--- config.mk ---
export PLATFORM = asap7
export DESIGN_NAME = clkdiv_tick_sched
export DESIGN_NICKNAME = d
export VERILOG_FILES = /design/src/rtl/clkdiv_tick_sched.sv
export SDC_FILE = /design/constraint.sdc
export NUM_CORES = 1
export LEC_CHECK = 0
export ABC_AREA = 1
export BUFFER_PORTS_ARGS = -buffer_cell BUFx4_ASAP7_75t_R
export CORE_AREA = 1 1 17 17.2
export CORNER = BC
export DETAILED_ROUTE_END_ITERATION = 12
export DIE_AREA = 0 0 18 18.2
export PLACE_DENSITY = 0.86
export REMOVE_ABC_BUFFERS = 1
export SLEW_MARGIN = 25
export SYNTH_ARGS = -nofsm -noshare
export SYNTH_HDL_FRONTEND = slang
export SYNTH_SLANG_ARGS = --single-unit
--- constraint.sdc ---
# times in ps, capacitances in fF
create_clock -name clk -period 590 [get_ports clk]
set_clock_uncertainty 15 [all_clocks]
set_input_delay 29.5 -clock clk [delete_from_list [all_inputs] [get_ports clk]]
set_output_delay 29.5 -clock clk [all_outputs]
set_load 5 [all_outputs]
--- src/rtl/clkdiv_tick_sched.sv ---
// clkdiv_tick_sched: per-channel single-cycle clock-enable strobes derived
// from taps of a free-running divider bus, with a global run/pause/step
// controller that freezes or single-steps every channel together.
module clkdiv_tick_sched #(
    parameter int unsigned NCH         = 4,
    parameter int unsigned CW          = 8,
    parameter int unsigned DEFAULT_TAP = 16
) (
    input  logic                   clk,
    input  logic                   rst,
    input  logic [31:0]            clkdiv,
    input  logic                   cfg_we,
    input  logic [$clog2(NCH)-1:0] cfg_ch,
    input  logic [4:0]             cfg_tap,
    input  logic [CW-1:0]          cfg_reload,
    input  logic                   cfg_en,
    input  logic                   run,
    input  logic                   step,
    output logic [NCH-1:0]         tick,
    output logic [NCH-1:0]         ch_en,
    output logic                   paused
);

    localparam int unsigned CHW   = $clog2(NCH);
    localparam logic [CHW:0] NCH_L = (CHW+1)'(NCH);
    localparam logic [4:0] TAP_RST = 5'(DEFAULT_TAP);

    typedef enum logic [1:0] {
        ST_RUN   = 2'd0,
        ST_PAUSE = 2'd1,
        ST_STEP  = 2'd2
    } state_t;

    state_t                     state_q, state_d;
    logic                       step_q, step_d;
    logic [NCH-1:0][4:0]        tap_q, tap_d;
    logic [NCH-1:0][CW-1:0]     reload_q, reload_d;
    logic [NCH-1:0][CW-1:0]     cnt_q, cnt_d;
    logic [NCH-1:0]             en_q, en_d;
    logic [NCH-1:0]             prev_q, prev_d;
    logic [NCH-1:0]             tick_q, tick_d;
    logic [NCH-1:0]             bit_now, rise;
    logic                       cfg_valid;

    // Controller next state: run has priority over a step edge while paused.
    always_comb begin
        state_d = state_q;
        step_d  = step;
        case (state_q)
            ST_RUN:   if (!run) state_d = ST_PAUSE;
            ST_PAUSE: begin
                if (run)                  state_d = ST_RUN;
                else if (step && !step_q) state_d = ST_STEP;
            end
            ST_STEP:  state_d = run ? ST_RUN : ST_PAUSE;
            default:  state_d = ST_PAUSE;
        endcase
    end

    // Per-channel edge detect, counting, step strobes and config override.
    always_comb begin
        tap_d     = tap_q;
        reload_d  = reload_q;
        cnt_d     = cnt_q;
        en_d      = en_q;
        prev_d    = '0;
        tick_d    = '0;
        bit_now   = '0;
        rise      = '0;
        cfg_valid = cfg_we && ({1'b0, cfg_ch} < NCH_L);
        for (int unsigned i = 0; i < NCH; i++) begin
            bit_now[i] = clkdiv[tap_q[i]];
            rise[i]    = bit_now[i] & ~prev_q[i];
            // prev tracks the tap in every state so a resume never sees a stale edge
            prev_d[i]  = bit_now[i];
            if (en_q[i]) begin
                if (state_q == ST_RUN && rise[i]) begin
                    if (cnt_q[i] == '0) begin
                        tick_d[i] = 1'b1;
                        cnt_d[i]  = reload_q[i];
                    end else begin
                        cnt_d[i]  = cnt_q[i] - CW'(1);
                    end
                end else if (state_q == ST_STEP) begin
                    tick_d[i] = 1'b1;
                    cnt_d[i]  = reload_q[i];
                end
            end
            if (cfg_valid && (cfg_ch == CHW'(i))) begin
                tap_d[i]    = cfg_tap;
                reload_d[i] = cfg_reload;
                en_d[i]     = cfg_en;
                cnt_d[i]    = cfg_reload;
                prev_d[i]   = clkdiv[cfg_tap];
                tick_d[i]   = 1'b0;
            end
        end
    end

    // State and channel registers, cleared asynchronously.
    always_ff @(posedge clk or negedge rst) begin
        if (!rst) begin
            state_q  <= ST_PAUSE;
            step_q   <= 1'b0;
            tap_q    <= {NCH{TAP_RST}};
            reload_q <= '0;
            cnt_q    <= '0;
            en_q     <= '0;
            prev_q   <= '0;
            tick_q   <= '0;
        end else begin
            state_q  <= state_d;
            step_q   <= step_d;
            tap_q    <= tap_d;
            reload_q <= reload_d;
            cnt_q    <= cnt_d;
            en_q     <= en_d;
            prev_q   <= prev_d;
            tick_q   <= tick_d;
        end
    end

    assign tick   = tick_q;
    assign ch_en  = en_q;
    assign paused = (state_q != ST_RUN);

endmodule
==> results.yml, run 1 <==
worst_setup_path:
  r2r_start: "tap_q[5]"
  critPathArrivalTime_ps: 422
  reg2reg_slack_ps: 190
  critical_path.endpoint_type: "flop"
  crit_required_ps: 612
  path_class: "flop to flop"
  worstReg2RegEnd: "cnt_q[14]"
  worstSetupStartpointType: "flop"
  worst_r2r_path_depth: 12
  worst_path_max_fanout: 20
clocking:
  ctsLongestPathBuffers: 2
  ctsResizeCount: 0
  clock_tree.root_cell: "BUFx4_ASAP7_75t_R"
  later_pin_clock_latency_in_the_skew_report_ps: 52
  cts_buffers: 9
  clock-sinks: 99
  clock_tree.htree_level_count: 3
  clk_transition_reported_paths_ps: 26
  cts_tree: "done"
logic_synthesis:
  synth.yosys.seq_area_share: 0.268
  postSynthCellCount: 1159
  postSynthAreaPerCell_um2: 0.121
  ys_ff_latch: 99
  synthesis.area_um2: 140
  distinct_cell_type_count_after_synthesis: 35
  synth_warn: 1
finish:
  most_common_cell_after_layout_fill_and_taps_aside: "AOI21x1_ASAP7_75t_R"
  nNetsFinal: 1340
  relative_area_change_from_synthesis_to_final_layout_pct: 7.26
  drive_above_1_share: 0.175
  commonest_cells_after_routing_fill_and_taps_aside: "172 x AOI21x1_ASAP7_75t_R, 165 x OAI21x1_ASAP7_75t_R, 161 x INVx1_ASAP7_75t_R, 149 x NAND2x1_ASAP7_75t_R"
  diodes: 0
  final_cells: 1410
placed_design:
  gp_routability_congestion: 0.622
  place_hpwl_um: 2270
  placedCellCount: 1364
  port_buffers: 61
timing:
  rsz0062_at_grt: "no"
  post-route-period-util: 0.678
  clock.fmax_mhz: 2500
  finalCriticalPeriod_ps: 400
  finalHoldViolations: 0
  finalSetupViolations: 0
  setup_tns_ps: 0
  worst-slew-pin-transition_ps: 200
  slew_violations: 0
  timing.slew.headroom: 0.374
grt:
  first_global_vias: 9409
  globalRouteOverflowTotal: 0
  m3_routing_resource_usage_after_global_routing: 0.239
  grt_use_m4: 0.0249
  globalRoutem2Util: 0.280
  first_pass_grt_wire_length_um: 4890
  grt_max_degree: 100
  gr-usage-all-layers: 0.116
  grt-busiest-layer: "M2"
min_path:
  min_path_type: "input port to flop"
  hp-start: "cfg_tap[1]"
  worst_hold_path.num_cells: 3
  worst_hold_path.endpoint: "tap_q[16]"
power_and_ir_drop:
  leakagePower_nw: 77.1
  p_int_mw: 0.662
  power.switching_mw: 0.603
  pwr-share-seq: 0.306
  power.clock.fraction: 0.112
  power_density_nw_per_um2: 8430
  max-vdd-ir-drop_mv: 2.88
  combinationalPowerShare: 0.582
  sw_frac_of_total: 0.476
floorplanning:
  total_die_area_um2: 328
  core_area_um2: 254
  initial_utilization: 0.551
  io_pins: 62
  die-width_um: 18
  fp.dieH_um: 18.2
  row_count: 59
route:
  average_vias_per_placed_instance: 7.43
  num_vias: 10500
  antenna_violating_nets_post_route: 0
  routed_wirelength_um: 3110
  post_drt_wl_per_cell_um: 2.20
  detail_route.drc_violations: 0
  drt_iter0_markers: 228
  dr_pass1_iterations: 4
status:
  outcome: "completed"
job:
  max_cap_violations: 0
## final cells by class
| cell class | instances | area [um2] |
|---|---|---|
| clock buffers | 11 | 1.17 |
| fillers | 1324 | 104 |
| inverters | 172 | 8.00 |
| repair buffers | 96 | 9.35 |
| clock inverters | 5 | 0.437 |
| flip-flops and latches | 99 | 37.5 |
| well taps | 118 | 3.44 |
| multi-input cells | 810 | 85.7 |
| tie cells | 99 | 4.33 |
## logic make-up (layout without fill, tap and decap cells)
family,Yosys count,count (layout),synth area share
compound gates,431,431,0.344
flops,99,99,0.268
xor+xnor,19,19,0.0218
simple gates,360,360,0.247
other cells,1,99,0.000313
buf+inv,249,284,0.118
## synthesized netlist by cell type
cell	number	share of area
BUFx12f_ASAP7_75t_R	6	0.011
BUFx6f_ASAP7_75t_R	12	0.013
AND2x2_ASAP7_75t_R	52	0.033
NAND2x2_ASAP7_75t_R	4	0.0042
OA21x2_ASAP7_75t_R	19	0.014
AND2x4_ASAP7_75t_R	3	0.0031
NAND2x1_ASAP7_75t_R	149	0.093
AO21x1_ASAP7_75t_R	67	0.042
INVx1_ASAP7_75t_R	161	0.050
AOI22x1_ASAP7_75t_R	3	0.0031
XOR2x2_ASAP7_75t_R	19	0.022
OAI21x1_ASAP7_75t_R	165	0.14
BUFx3_ASAP7_75t_R	10	0.0063
INVx2_ASAP7_75t_R	7	0.0029
AND5x1_ASAP7_75t_R	1	0.00083
AO221x1_ASAP7_75t_R	1	0.0010
BUFx4f_ASAP7_75t_R	5	0.0042
AO32x1_ASAP7_75t_R	4	0.0033
OR2x2_ASAP7_75t_R	4	0.0025
NOR2x1_ASAP7_75t_R	92	0.058
TIEHIx1_ASAP7_75t_R	1	0.00031
AND4x1_ASAP7_75t_R	1	0.00073
OR5x1_ASAP7_75t_R	1	0.00083
NAND3x1_ASAP7_75t_R	33	0.038
BUFx4_ASAP7_75t_R	8	0.0058
BUFx2_ASAP7_75t_R	33	0.017
OR4x1_ASAP7_75t_R	2	0.0015
NOR2x2_ASAP7_75t_R	2	0.0021
INVx11_ASAP7_75t_R	2	0.0027
INVx4_ASAP7_75t_R	2	0.0013
BUFx10_ASAP7_75t_R	2	0.0029
AND3x1_ASAP7_75t_R	16	0.010
AOI21x1_ASAP7_75t_R	172	0.14
BUFx5_ASAP7_75t_R	1	0.00083
DFFASRHQNx1_ASAP7_75t_R	99	0.27
## worst max path at each step
| stage | start | endpoint | slack, ps | depth (start not counted) |
|---|---|---|---|---|
| floorplan | tap_q[15] | cnt_q[31] | 195 | 11 |
| global placement | tap_q[1] | cnt_q[4] | 205 | 9 |
| detailed placement | tap_q[5] | cnt_q[14] | 200 | 12 |
| CTS | tap_q[5] | cnt_q[14] | 198 | 12 |
| global route | tap_q[5] | cnt_q[14] | 180 | 12 |
| finish | tap_q[5] | cnt_q[14] | 190 | 12 |
## power groups by stage
stage          logic, mW  clock network, mW  registers [mW]
2_1_floorplan      0.623                  0           0.403
3_3_place_gp       0.716                  0           0.392
3_5_place_dp       0.724                  0           0.394
4_1_cts            0.730              0.143           0.387
5_1_grt            0.766              0.150           0.393
6_report           0.735              0.142           0.387
## metrics by stage
step | power (mW) | util | setup slack (ps) | hold WS (ps) | instance area (um2)
2_1_floorplan | 1.03 | - | 195 | -11.3 | 136
3_3_place_gp | 1.11 | 0.574 | 205 | 22.2 | 146
3_5_place_dp | 1.12 | 0.574 | 200 | 22.3 | 146
4_1_cts | 1.26 | 0.587 | 198 | 0.481 | 149
5_1_grt | 1.31 | 0.591 | 180 | 0.0711 | 150
6_report | 1.26 | 0.591 | 190 | 0.926 | 150
## layer usage
metal  wire length [um]  vias to the layer above  part of all wire
M1                    -                     3892                 -
M2                 1060                     5763              0.34
M3                 1570                      764              0.51
M4                  418                       60              0.13
M5                   61                        0             0.020
M6                    0                        0                 0
M7                    0                        -                 0
## flip-flops by register name (all words and copies together) (netlist names)
name and cells:
ch_en 4, step_q 1, prev_q 4, tick 4, cnt_q 32, tap_q 20
reload_q 32, state_q 2
## worst max-delay path: stages (launching register included)
cell	delay [ps]
DFFASRHQNx1_ASAP7_75t_R	104
BUFx3_ASAP7_75t_R	47
INVx11_ASAP7_75t_R	16
NOR2x1_ASAP7_75t_R	15
NOR2x2_ASAP7_75t_R	12
OAI21x1_ASAP7_75t_R	12
AOI21x1_ASAP7_75t_R	11
OAI21x1_ASAP7_75t_R	14
AOI21x1_ASAP7_75t_R	33
OAI21x1_ASAP7_75t_R	49
AND2x4_ASAP7_75t_R	28
NAND2x2_ASAP7_75t_R	9
NAND2x2_ASAP7_75t_R	7
## what timing repair did
action	CTS	global route
endpoints found under the hold margin	91	27
setup buffers	0	0
hold buffers	22	6
Note: power is estimated with default switching activity, not from simulation.
==> run 2, diff against run 1 <==
--- a/config.mk
+++ b/config.mk
@@ -5,13 +5,13 @@
 export SDC_FILE = /design/constraint.sdc
 export NUM_CORES = 1
 export LEC_CHECK = 0
-export ABC_AREA = 1
+export ABC_AREA = 0
 export BUFFER_PORTS_ARGS = -buffer_cell BUFx4_ASAP7_75t_R
-export CORE_AREA = 1 1 17 17.2
+export CORE_AREA = 1 1 14.8 15
 export CORNER = BC
 export DETAILED_ROUTE_END_ITERATION = 12
-export DIE_AREA = 0 0 18 18.2
-export PLACE_DENSITY = 0.86
+export DIE_AREA = 0 0 15.8 16
+export PLACE_DENSITY = 0.87
 export REMOVE_ABC_BUFFERS = 1
 export SLEW_MARGIN = 25
 export SYNTH_ARGS = -nofsm -noshare
==> constraint.sdc (replaced) <==
# times in ps, capacitances in fF
create_clock -name clk -period 395 [get_ports clk]
set_clock_uncertainty 15 [all_clocks]
set_input_delay 19.75 -clock clk [delete_from_list [all_inputs] [get_ports clk]]
set_output_delay 19.75 -clock clk [all_outputs]
set_load 5 [all_outputs]
==> results.yml, run 2 <==
worst_setup_path:
  worst_r2r_path_depth: 9
  crit_required_ps: 416
  path_class: "flop to flop"
  worst_path_max_fanout: 33
  worstSetupStartpointType: "flop"
  reg2reg_slack_ps: 62
  critical_path.endpoint_type: "flop"
  worstReg2RegEnd: "cnt_q[25]"
  critPathArrivalTime_ps: 354
  r2r_start: "tap_q[16]"
clocking:
  clock_tree.htree_level_count: 3
  clk_transition_reported_paths_ps: 22
  cts_tree: "done"
  ctsLongestPathBuffers: 2
  later_pin_clock_latency_in_the_skew_report_ps: 51
  cts_buffers: 9
  number_of_post_cts_setup_repair_buffers: 0
  clock_tree.root_cell: "BUFx4_ASAP7_75t_R"
  cts-hold-fix-buffers: 49
  clock-sinks: 99
  ctsResizeCount: 0
finish:
  relative_area_change_from_synthesis_to_final_layout_pct: 14.1
  largestRegisters: "cnt_q x32, reload_q x32, tap_q x20"
  commonest_cells_after_routing_fill_and_taps_aside: "141 x AO21x1_ASAP7_75t_R, 99 x DFFASRHQNx1_ASAP7_75t_R, 99 x TIEHIx1_ASAP7_75t_R, 98 x INVx1_ASAP7_75t_R, 98 x NOR2x1_ASAP7_75t_R"
  diodes: 0
  drive_above_1_share: 0.286
  final_area_um2: 120
  layout.filler_cells: 991
  multi_input_combinational_cell_area_um2: 58.0
  seqCellArea_um2: 37.5
  most_common_cell_after_layout_fill_and_taps_aside: "AO21x1_ASAP7_75t_R"
  nNetsFinal: 1050
timing:
  timing.slew.headroom: 0.319
  worst-slew-pin-transition_ps: 218
  finalHoldViolations: 0
  post-route-period-util: 0.842
  finalCriticalPeriod_ps: 333
  clock.fmax_mhz: 3010
  finalWorstSetupSlack_ps: 62.5
  slew_violations: 0
  finalSetupViolations: 0
  rsz0062_at_grt: "no"
  setup_tns_ps: 0
route:
  m4_length_um: 311
  routed_wirelength_um: 2340
  wirelength_m2_um: 734
  antenna_violating_nets_post_route: 0
  detail_route.drc_violations: 0
  dr_pass1_iterations: 4
  num_vias: 8293
  drt_iter0_markers: 286
  post_drt_wl_per_cell_um: 2.12
  detailroute.wirelength.m3_um: 1210
  average_vias_per_placed_instance: 7.51
floorplanning:
  initial_utilization: 0.554
  die-width_um: 15.8
  fp.dieH_um: 16
  total_die_area_um2: 253
  row_count: 51
  core_area_um2: 190
  io_pins: 62
logic_synthesis:
  synthesized_area_fraction_occupied_by_and_or_nand_nor_cells: 0.234
  yosys_most_used_dff: "DFFASRHQNx1_ASAP7_75t_R"
  distinct_cell_type_count_after_synthesis: 40
  synth.yosys.seq_area_share: 0.357
  yosysMostFrequentCell: "AO21x1_ASAP7_75t_R"
  dominant_combinational_cell_family_by_area_after_synthesis: "compound AO/OA/AOI/OAI gates"
  postSynthCellCount: 822
  synthesis.area_um2: 105
  synth.area.top_cells: "DFFASRHQNx1_ASAP7_75t_R 36%, AO21x1_ASAP7_75t_R 12%, NOR2x1_ASAP7_75t_R 8.2%"
  post_synthesis_compound_gate_area_fraction: 0.294
  synth_top_cell_by_area: "DFFASRHQNx1_ASAP7_75t_R"
  postSynthAreaPerCell_um2: 0.128
  synth_warn: 1
  synth_adder_area_share: 0
  yosys.area_share.xor_xnor: 0.0244
  yosys-top-cells-count: "141 x AO21x1_ASAP7_75t_R, 99 x DFFASRHQNx1_ASAP7_75t_R, 98 x INVx1_ASAP7_75t_R, 98 x NOR2x1_ASAP7_75t_R, 74 x NAND2x1_ASAP7_75t_R"
  synth_top_cell_area_share: 0.357
  ffs_w_async_s_r_synth: 1.00
  ys_ff_latch: 99
power_and_ir_drop:
  max-vdd-ir-drop_mv: 3.25
  power_density_nw_per_um2: 12900
  leakagePower_nw: 59.5
grt:
  globalRouteOverflowTotal: 0
  grt_max_degree: 66
  gr-usage-all-layers: 0.113
  first_global_vias: 7481
  first_pass_grt_wire_length_um: 3690
min_path:
  hp-start: "cfg_en"
  min_path_type: "input port to flop"
  worst_hold_path.endpoint: "ch_en[2]"
  worst_hold_path.num_cells: 5
placed_design:
  port_buffers: 61
  detailed_place.area_um2: 114
  gp_routability_congestion: 0.610
  place_hpwl_um: 1630
  placement.setup.worst_slack_ps: 74.4
job:
  max_cap_violations: 0
status:
  outcome: "completed"
-- run 2: cell types whose count changed after synthesis, sizes merged, moves of 17 or more --
| cell | delta |
|---|---|
| AOI21 | -166 |
| OAI21 | -161 |
| NAND2 | -78 |
| AO21 | +75 |
| INV | -74 |
| OA211 | +47 |
| NAND3 | -31 |
| BUF | -22 |
| AO221 | +20 |
| XOR2 | -17 |
-- run 2: cell type report --
cell class | count | share of cell area
multi-input cells | 569 | 0.484
flip-flops and latches | 99 | 0.313
repair buffers | 121 | 0.0898
tie cells | 99 | 0.0362
inverters | 98 | 0.0358
well taps | 102 | 0.0248
clock buffers | 14 | 0.0141
clock inverters | 2 | 0.00158
-- run 2: report_power, final --
group          total, mW  internal, mW  switching (mW)
combinational      0.759         0.395           0.363
clock              0.232         0.107           0.125
sequential         0.559         0.461          0.0984
total               1.55         0.963           0.587
-- run 2: how the worst max path moves through the flow --
stage	startpoint	end	cells past startpoint
after CTS	tap_q[16]	cnt_q[25]	9
after global placement	tap_q[16]	cnt_q[26]	9
after floorplan	tap_q[16]	cnt_q[25]	8
final	tap_q[16]	cnt_q[25]	9
after global routing	tap_q[16]	cnt_q[25]	9
after detailed placement	tap_q[16]	cnt_q[25]	9
-- run 2: logic make-up (layout without fill, tap and decap cells) --
group | Yosys count | after routing
other | 1 | 99
buffers and inverters | 153 | 235
AND/OR/NAND/NOR | 275 | 275
AO/OA/AOI/OAI | 278 | 278
flip-flops | 99 | 99
XOR/XNOR | 16 | 16
-- run 2: worst max-delay path: stages, from the launching register on --
cell,delay (ps)
DFFASRHQNx1_ASAP7_75t_R,41
BUFx3_ASAP7_75t_R,35
NAND2x1_ASAP7_75t_R,10
OA211x2_ASAP7_75t_R,28
AO21x1_ASAP7_75t_R,16
OA33x2_ASAP7_75t_R,32
NAND2x2_ASAP7_75t_R,17
AOI221x1_ASAP7_75t_R,44
NOR2x1_ASAP7_75t_R,44
AO31x2_ASAP7_75t_R,25
-- run 2: layer usage --
metal  vias to the layer above  track usage  share of wire
M2                        4461        0.263           0.31
M1                        3083            -              -
M5                           0       0.0321          0.037
M4                          86       0.0185           0.13
M3                         663        0.236           0.52
M7                           -            0              0
M6                           0            0              0
-- run 2: through the flow --
step,hold WS [ps],total power [mW],instances,util
2_1_floorplan,-21.0,1.19,865,-
4_1_cts,0.373,1.54,1104,0.632
6_report,1.44,1.55,1104,0.632
5_1_grt,0.715,1.59,1104,0.632
3_5_place_dp,11.9,1.30,1039,0.603
3_3_place_gp,11.7,1.29,1039,0.603
==> run 3, diff against run 2 <==
--- a/config.mk
+++ b/config.mk
@@ -7,11 +7,11 @@
 export LEC_CHECK = 0
 export ABC_AREA = 0
 export BUFFER_PORTS_ARGS = -buffer_cell BUFx4_ASAP7_75t_R
-export CORE_AREA = 1 1 14.8 15
+export CORE_AREA = 1 1 15 15.2
 export CORNER = BC
 export DETAILED_ROUTE_END_ITERATION = 12
-export DIE_AREA = 0 0 15.8 16
-export PLACE_DENSITY = 0.87
+export DIE_AREA = 0 0 16 16.2
+export PLACE_DENSITY = 0.88
 export REMOVE_ABC_BUFFERS = 1
 export SLEW_MARGIN = 25
 export SYNTH_ARGS = -nofsm -noshare
==> constraint.sdc (replaced) <==
# times in ps, capacitances in fF
create_clock -name clk -period 270 [get_ports clk]
set_clock_uncertainty 15 [all_clocks]
set_input_delay 13.5 -clock clk [delete_from_list [all_inputs] [get_ports clk]]
set_output_delay 13.5 -clock clk [all_outputs]
set_load 5 [all_outputs]
==> results.yml, run 3 (synthesis gave the netlist of run 2 again) <==
placed_design:
  port_buffers: 61
  placement.setup.worst_slack_ps: -13.2
  gp_routability_congestion: 0.612
  detailed_place.area_um2: 118
  place_hpwl_um: 1690
floorplanning:
  fp.dieH_um: 16.2
  core_area_um2: 196
  die-width_um: 16
  io_pins: 62
  initial_utilization: 0.537
  total_die_area_um2: 259
  row_count: 52
worst_setup_path:
  worstPathCellList: "BUFx6f > NAND2x1 > OA211x2 > AO21x1 > OA33x2 > AO221x2 > BUFx6f > NAND2x1 > AND3x1 > AO221x1"
  cpMaxStageDelayCell: "DFFASRHQNx1_ASAP7_75t_R"
  crit_required_ps: 293
  setup.worst_path.start: "tap_q[1]"
  critical_path.endpoint_type: "flop"
  path_class: "flop to flop"
  r2r_start: "tap_q[1]"
  largest_stage_delay_worst_path_ps: 48
  cp_top_family: "compound AO/OA/AOI/OAI gates"
  critPathArrivalTime_ps: 309
  worst_path_max_fanout: 25
  worstPathBufferInverterCount: 2
  worstSetupStartpointType: "flop"
finish:
  most_common_cell_after_layout_fill_and_taps_aside: "AO21x1_ASAP7_75t_R"
  relative_area_change_from_synthesis_to_final_layout_pct: 19.5
  commonest_cells_after_routing_fill_and_taps_aside: "138 x AO21x1_ASAP7_75t_R, 99 x DFFASRHQNx1_ASAP7_75t_R, 99 x TIEHIx1_ASAP7_75t_R, 98 x INVx1_ASAP7_75t_R, 97 x NOR2x1_ASAP7_75t_R"
  diodes: 0
  multi_input_combinational_cell_area_um2: 58.2
  nNetsFinal: 1105
  seqCellArea_um2: 37.5
  final_area_um2: 125
  drive_above_1_share: 0.331
  finalCoreUtilization: 0.641
  layout.filler_cells: 933
  largestRegisters: "cnt_q x32, reload_q x32, tap_q x20"
job:
  max_cap_violations: 0
power_and_ir_drop:
  power_density_nw_per_um2: 18900
  leakagePower_nw: 65.2
  max-vdd-ir-drop_mv: 5.36
timing:
  finalWorstSetupSlack_ps: -16.0
  worst-slew-pin-transition_ps: 162
  clock.fmax_mhz: 3500
  finalSetupViolations: 35
  timing.slew.headroom: 0.493
  post-route-period-util: 1.06
  finalCriticalPeriod_ps: 286
  slew_violations: 0
  finalHoldViolations: 0
  setup_tns_ps: -319
  rsz0062_at_grt: "yes"
clocking:
  clock-sinks: 99
  later_pin_clock_latency_in_the_skew_report_ps: 51
  clock_tree.htree_level_count: 3
  cts_tree: "done"
  clk_transition_reported_paths_ps: 23
  clock_tree.root_cell: "BUFx4_ASAP7_75t_R"
  ctsLongestPathBuffers: 2
  cts_buffers: 9
route:
  routed_wirelength_um: 2420
  num_vias: 8662
  detail_route.drc_violations: 0
  post_drt_wl_per_cell_um: 2.09
  average_vias_per_placed_instance: 7.46
  antenna_violating_nets_post_route: 0
  dr_pass1_iterations: 4
  drt_iter0_markers: 266
grt:
  gr-usage-all-layers: 0.113
  grt_max_degree: 44
  globalRouteOverflowTotal: 0
  first_pass_grt_wire_length_um: 3830
  first_global_vias: 7873
status:
  failed_checks: "negative setup slack"
  outcome: "complete, but fails checks"
min_path:
  hp-start: "cfg_tap[3]"
  min_path_type: "input port to flop"
-- run 3: stage by stage --
step                      hold WS [ps]  power (mW)  instances
after floorplan                  -27.3        1.74        865
after global placement            5.46        1.97       1075
after detailed placement          5.47        1.98       1075
after CTS                        0.186        2.35       1158
after global routing            0.0348        2.44       1161
final                             1.69        2.37       1161
-- run 3: what timing repair did --
| action | CTS | global route |
|---|---|---|
| hold buffers | 65 | 3 |
| pin swaps | 4 | 3 |
| gates resized for setup | 11 | 1 |
| setup buffers | 2 | 0 |
| gates cloned | 0 | 0 |
| endpoints found under the hold margin | 141 | 3 |
| endpoints found under the setup margin | 32 | 36 |
-- run 3: tightest hold or removal path: stages --
cell and delay (ps):
BUFx2_ASAP7_75t_R 10, BUFx4_ASAP7_75t_R 20, BUFx2_ASAP7_75t_R 18, AO21x1_ASAP7_75t_R 16
-- run 3: per-layer routing --
metal	global-route usage	vias up	wire length, um
M5	0.0328	0	88
M3	0.249	725	1270
M7	0	-	0
M1	-	3193	-
M6	0	0	0
M4	0.0193	96	308
M2	0.247	4648	753
-- run 3: final timing paths --
check / cells after the start / end / slack (ps)
min in group asynchronous: 6 / tick[3] / 9
max reg2reg: 10 / cnt_q[2] / -16
min reg2reg: 2 / reload_q[15] / 33
max: 10 / cnt_q[2] / -16
min: 4 / tap_q[13] / 2
max in group asynchronous: 5 / tap_q[19] / 150
-- run 3: report_power, final --
group	internal (mW)	total [mW]	switching (mW)
combinational	0.656	1.23	0.569
clock	0.126	0.332	0.207
sequential	0.674	0.815	0.142
-- run 3: cell type report --
class / count / share of cell area
Clock buffer: 11 / 0.00976
Clock inverter: 5 / 0.00581
Inverter: 98 / 0.0342
Multi-Input combinational cell: 569 / 0.464
Sequential cell: 99 / 0.299
Tap cell: 104 / 0.0242
Tie cell: 99 / 0.0345
Timing Repair Buffer: 176 / 0.128
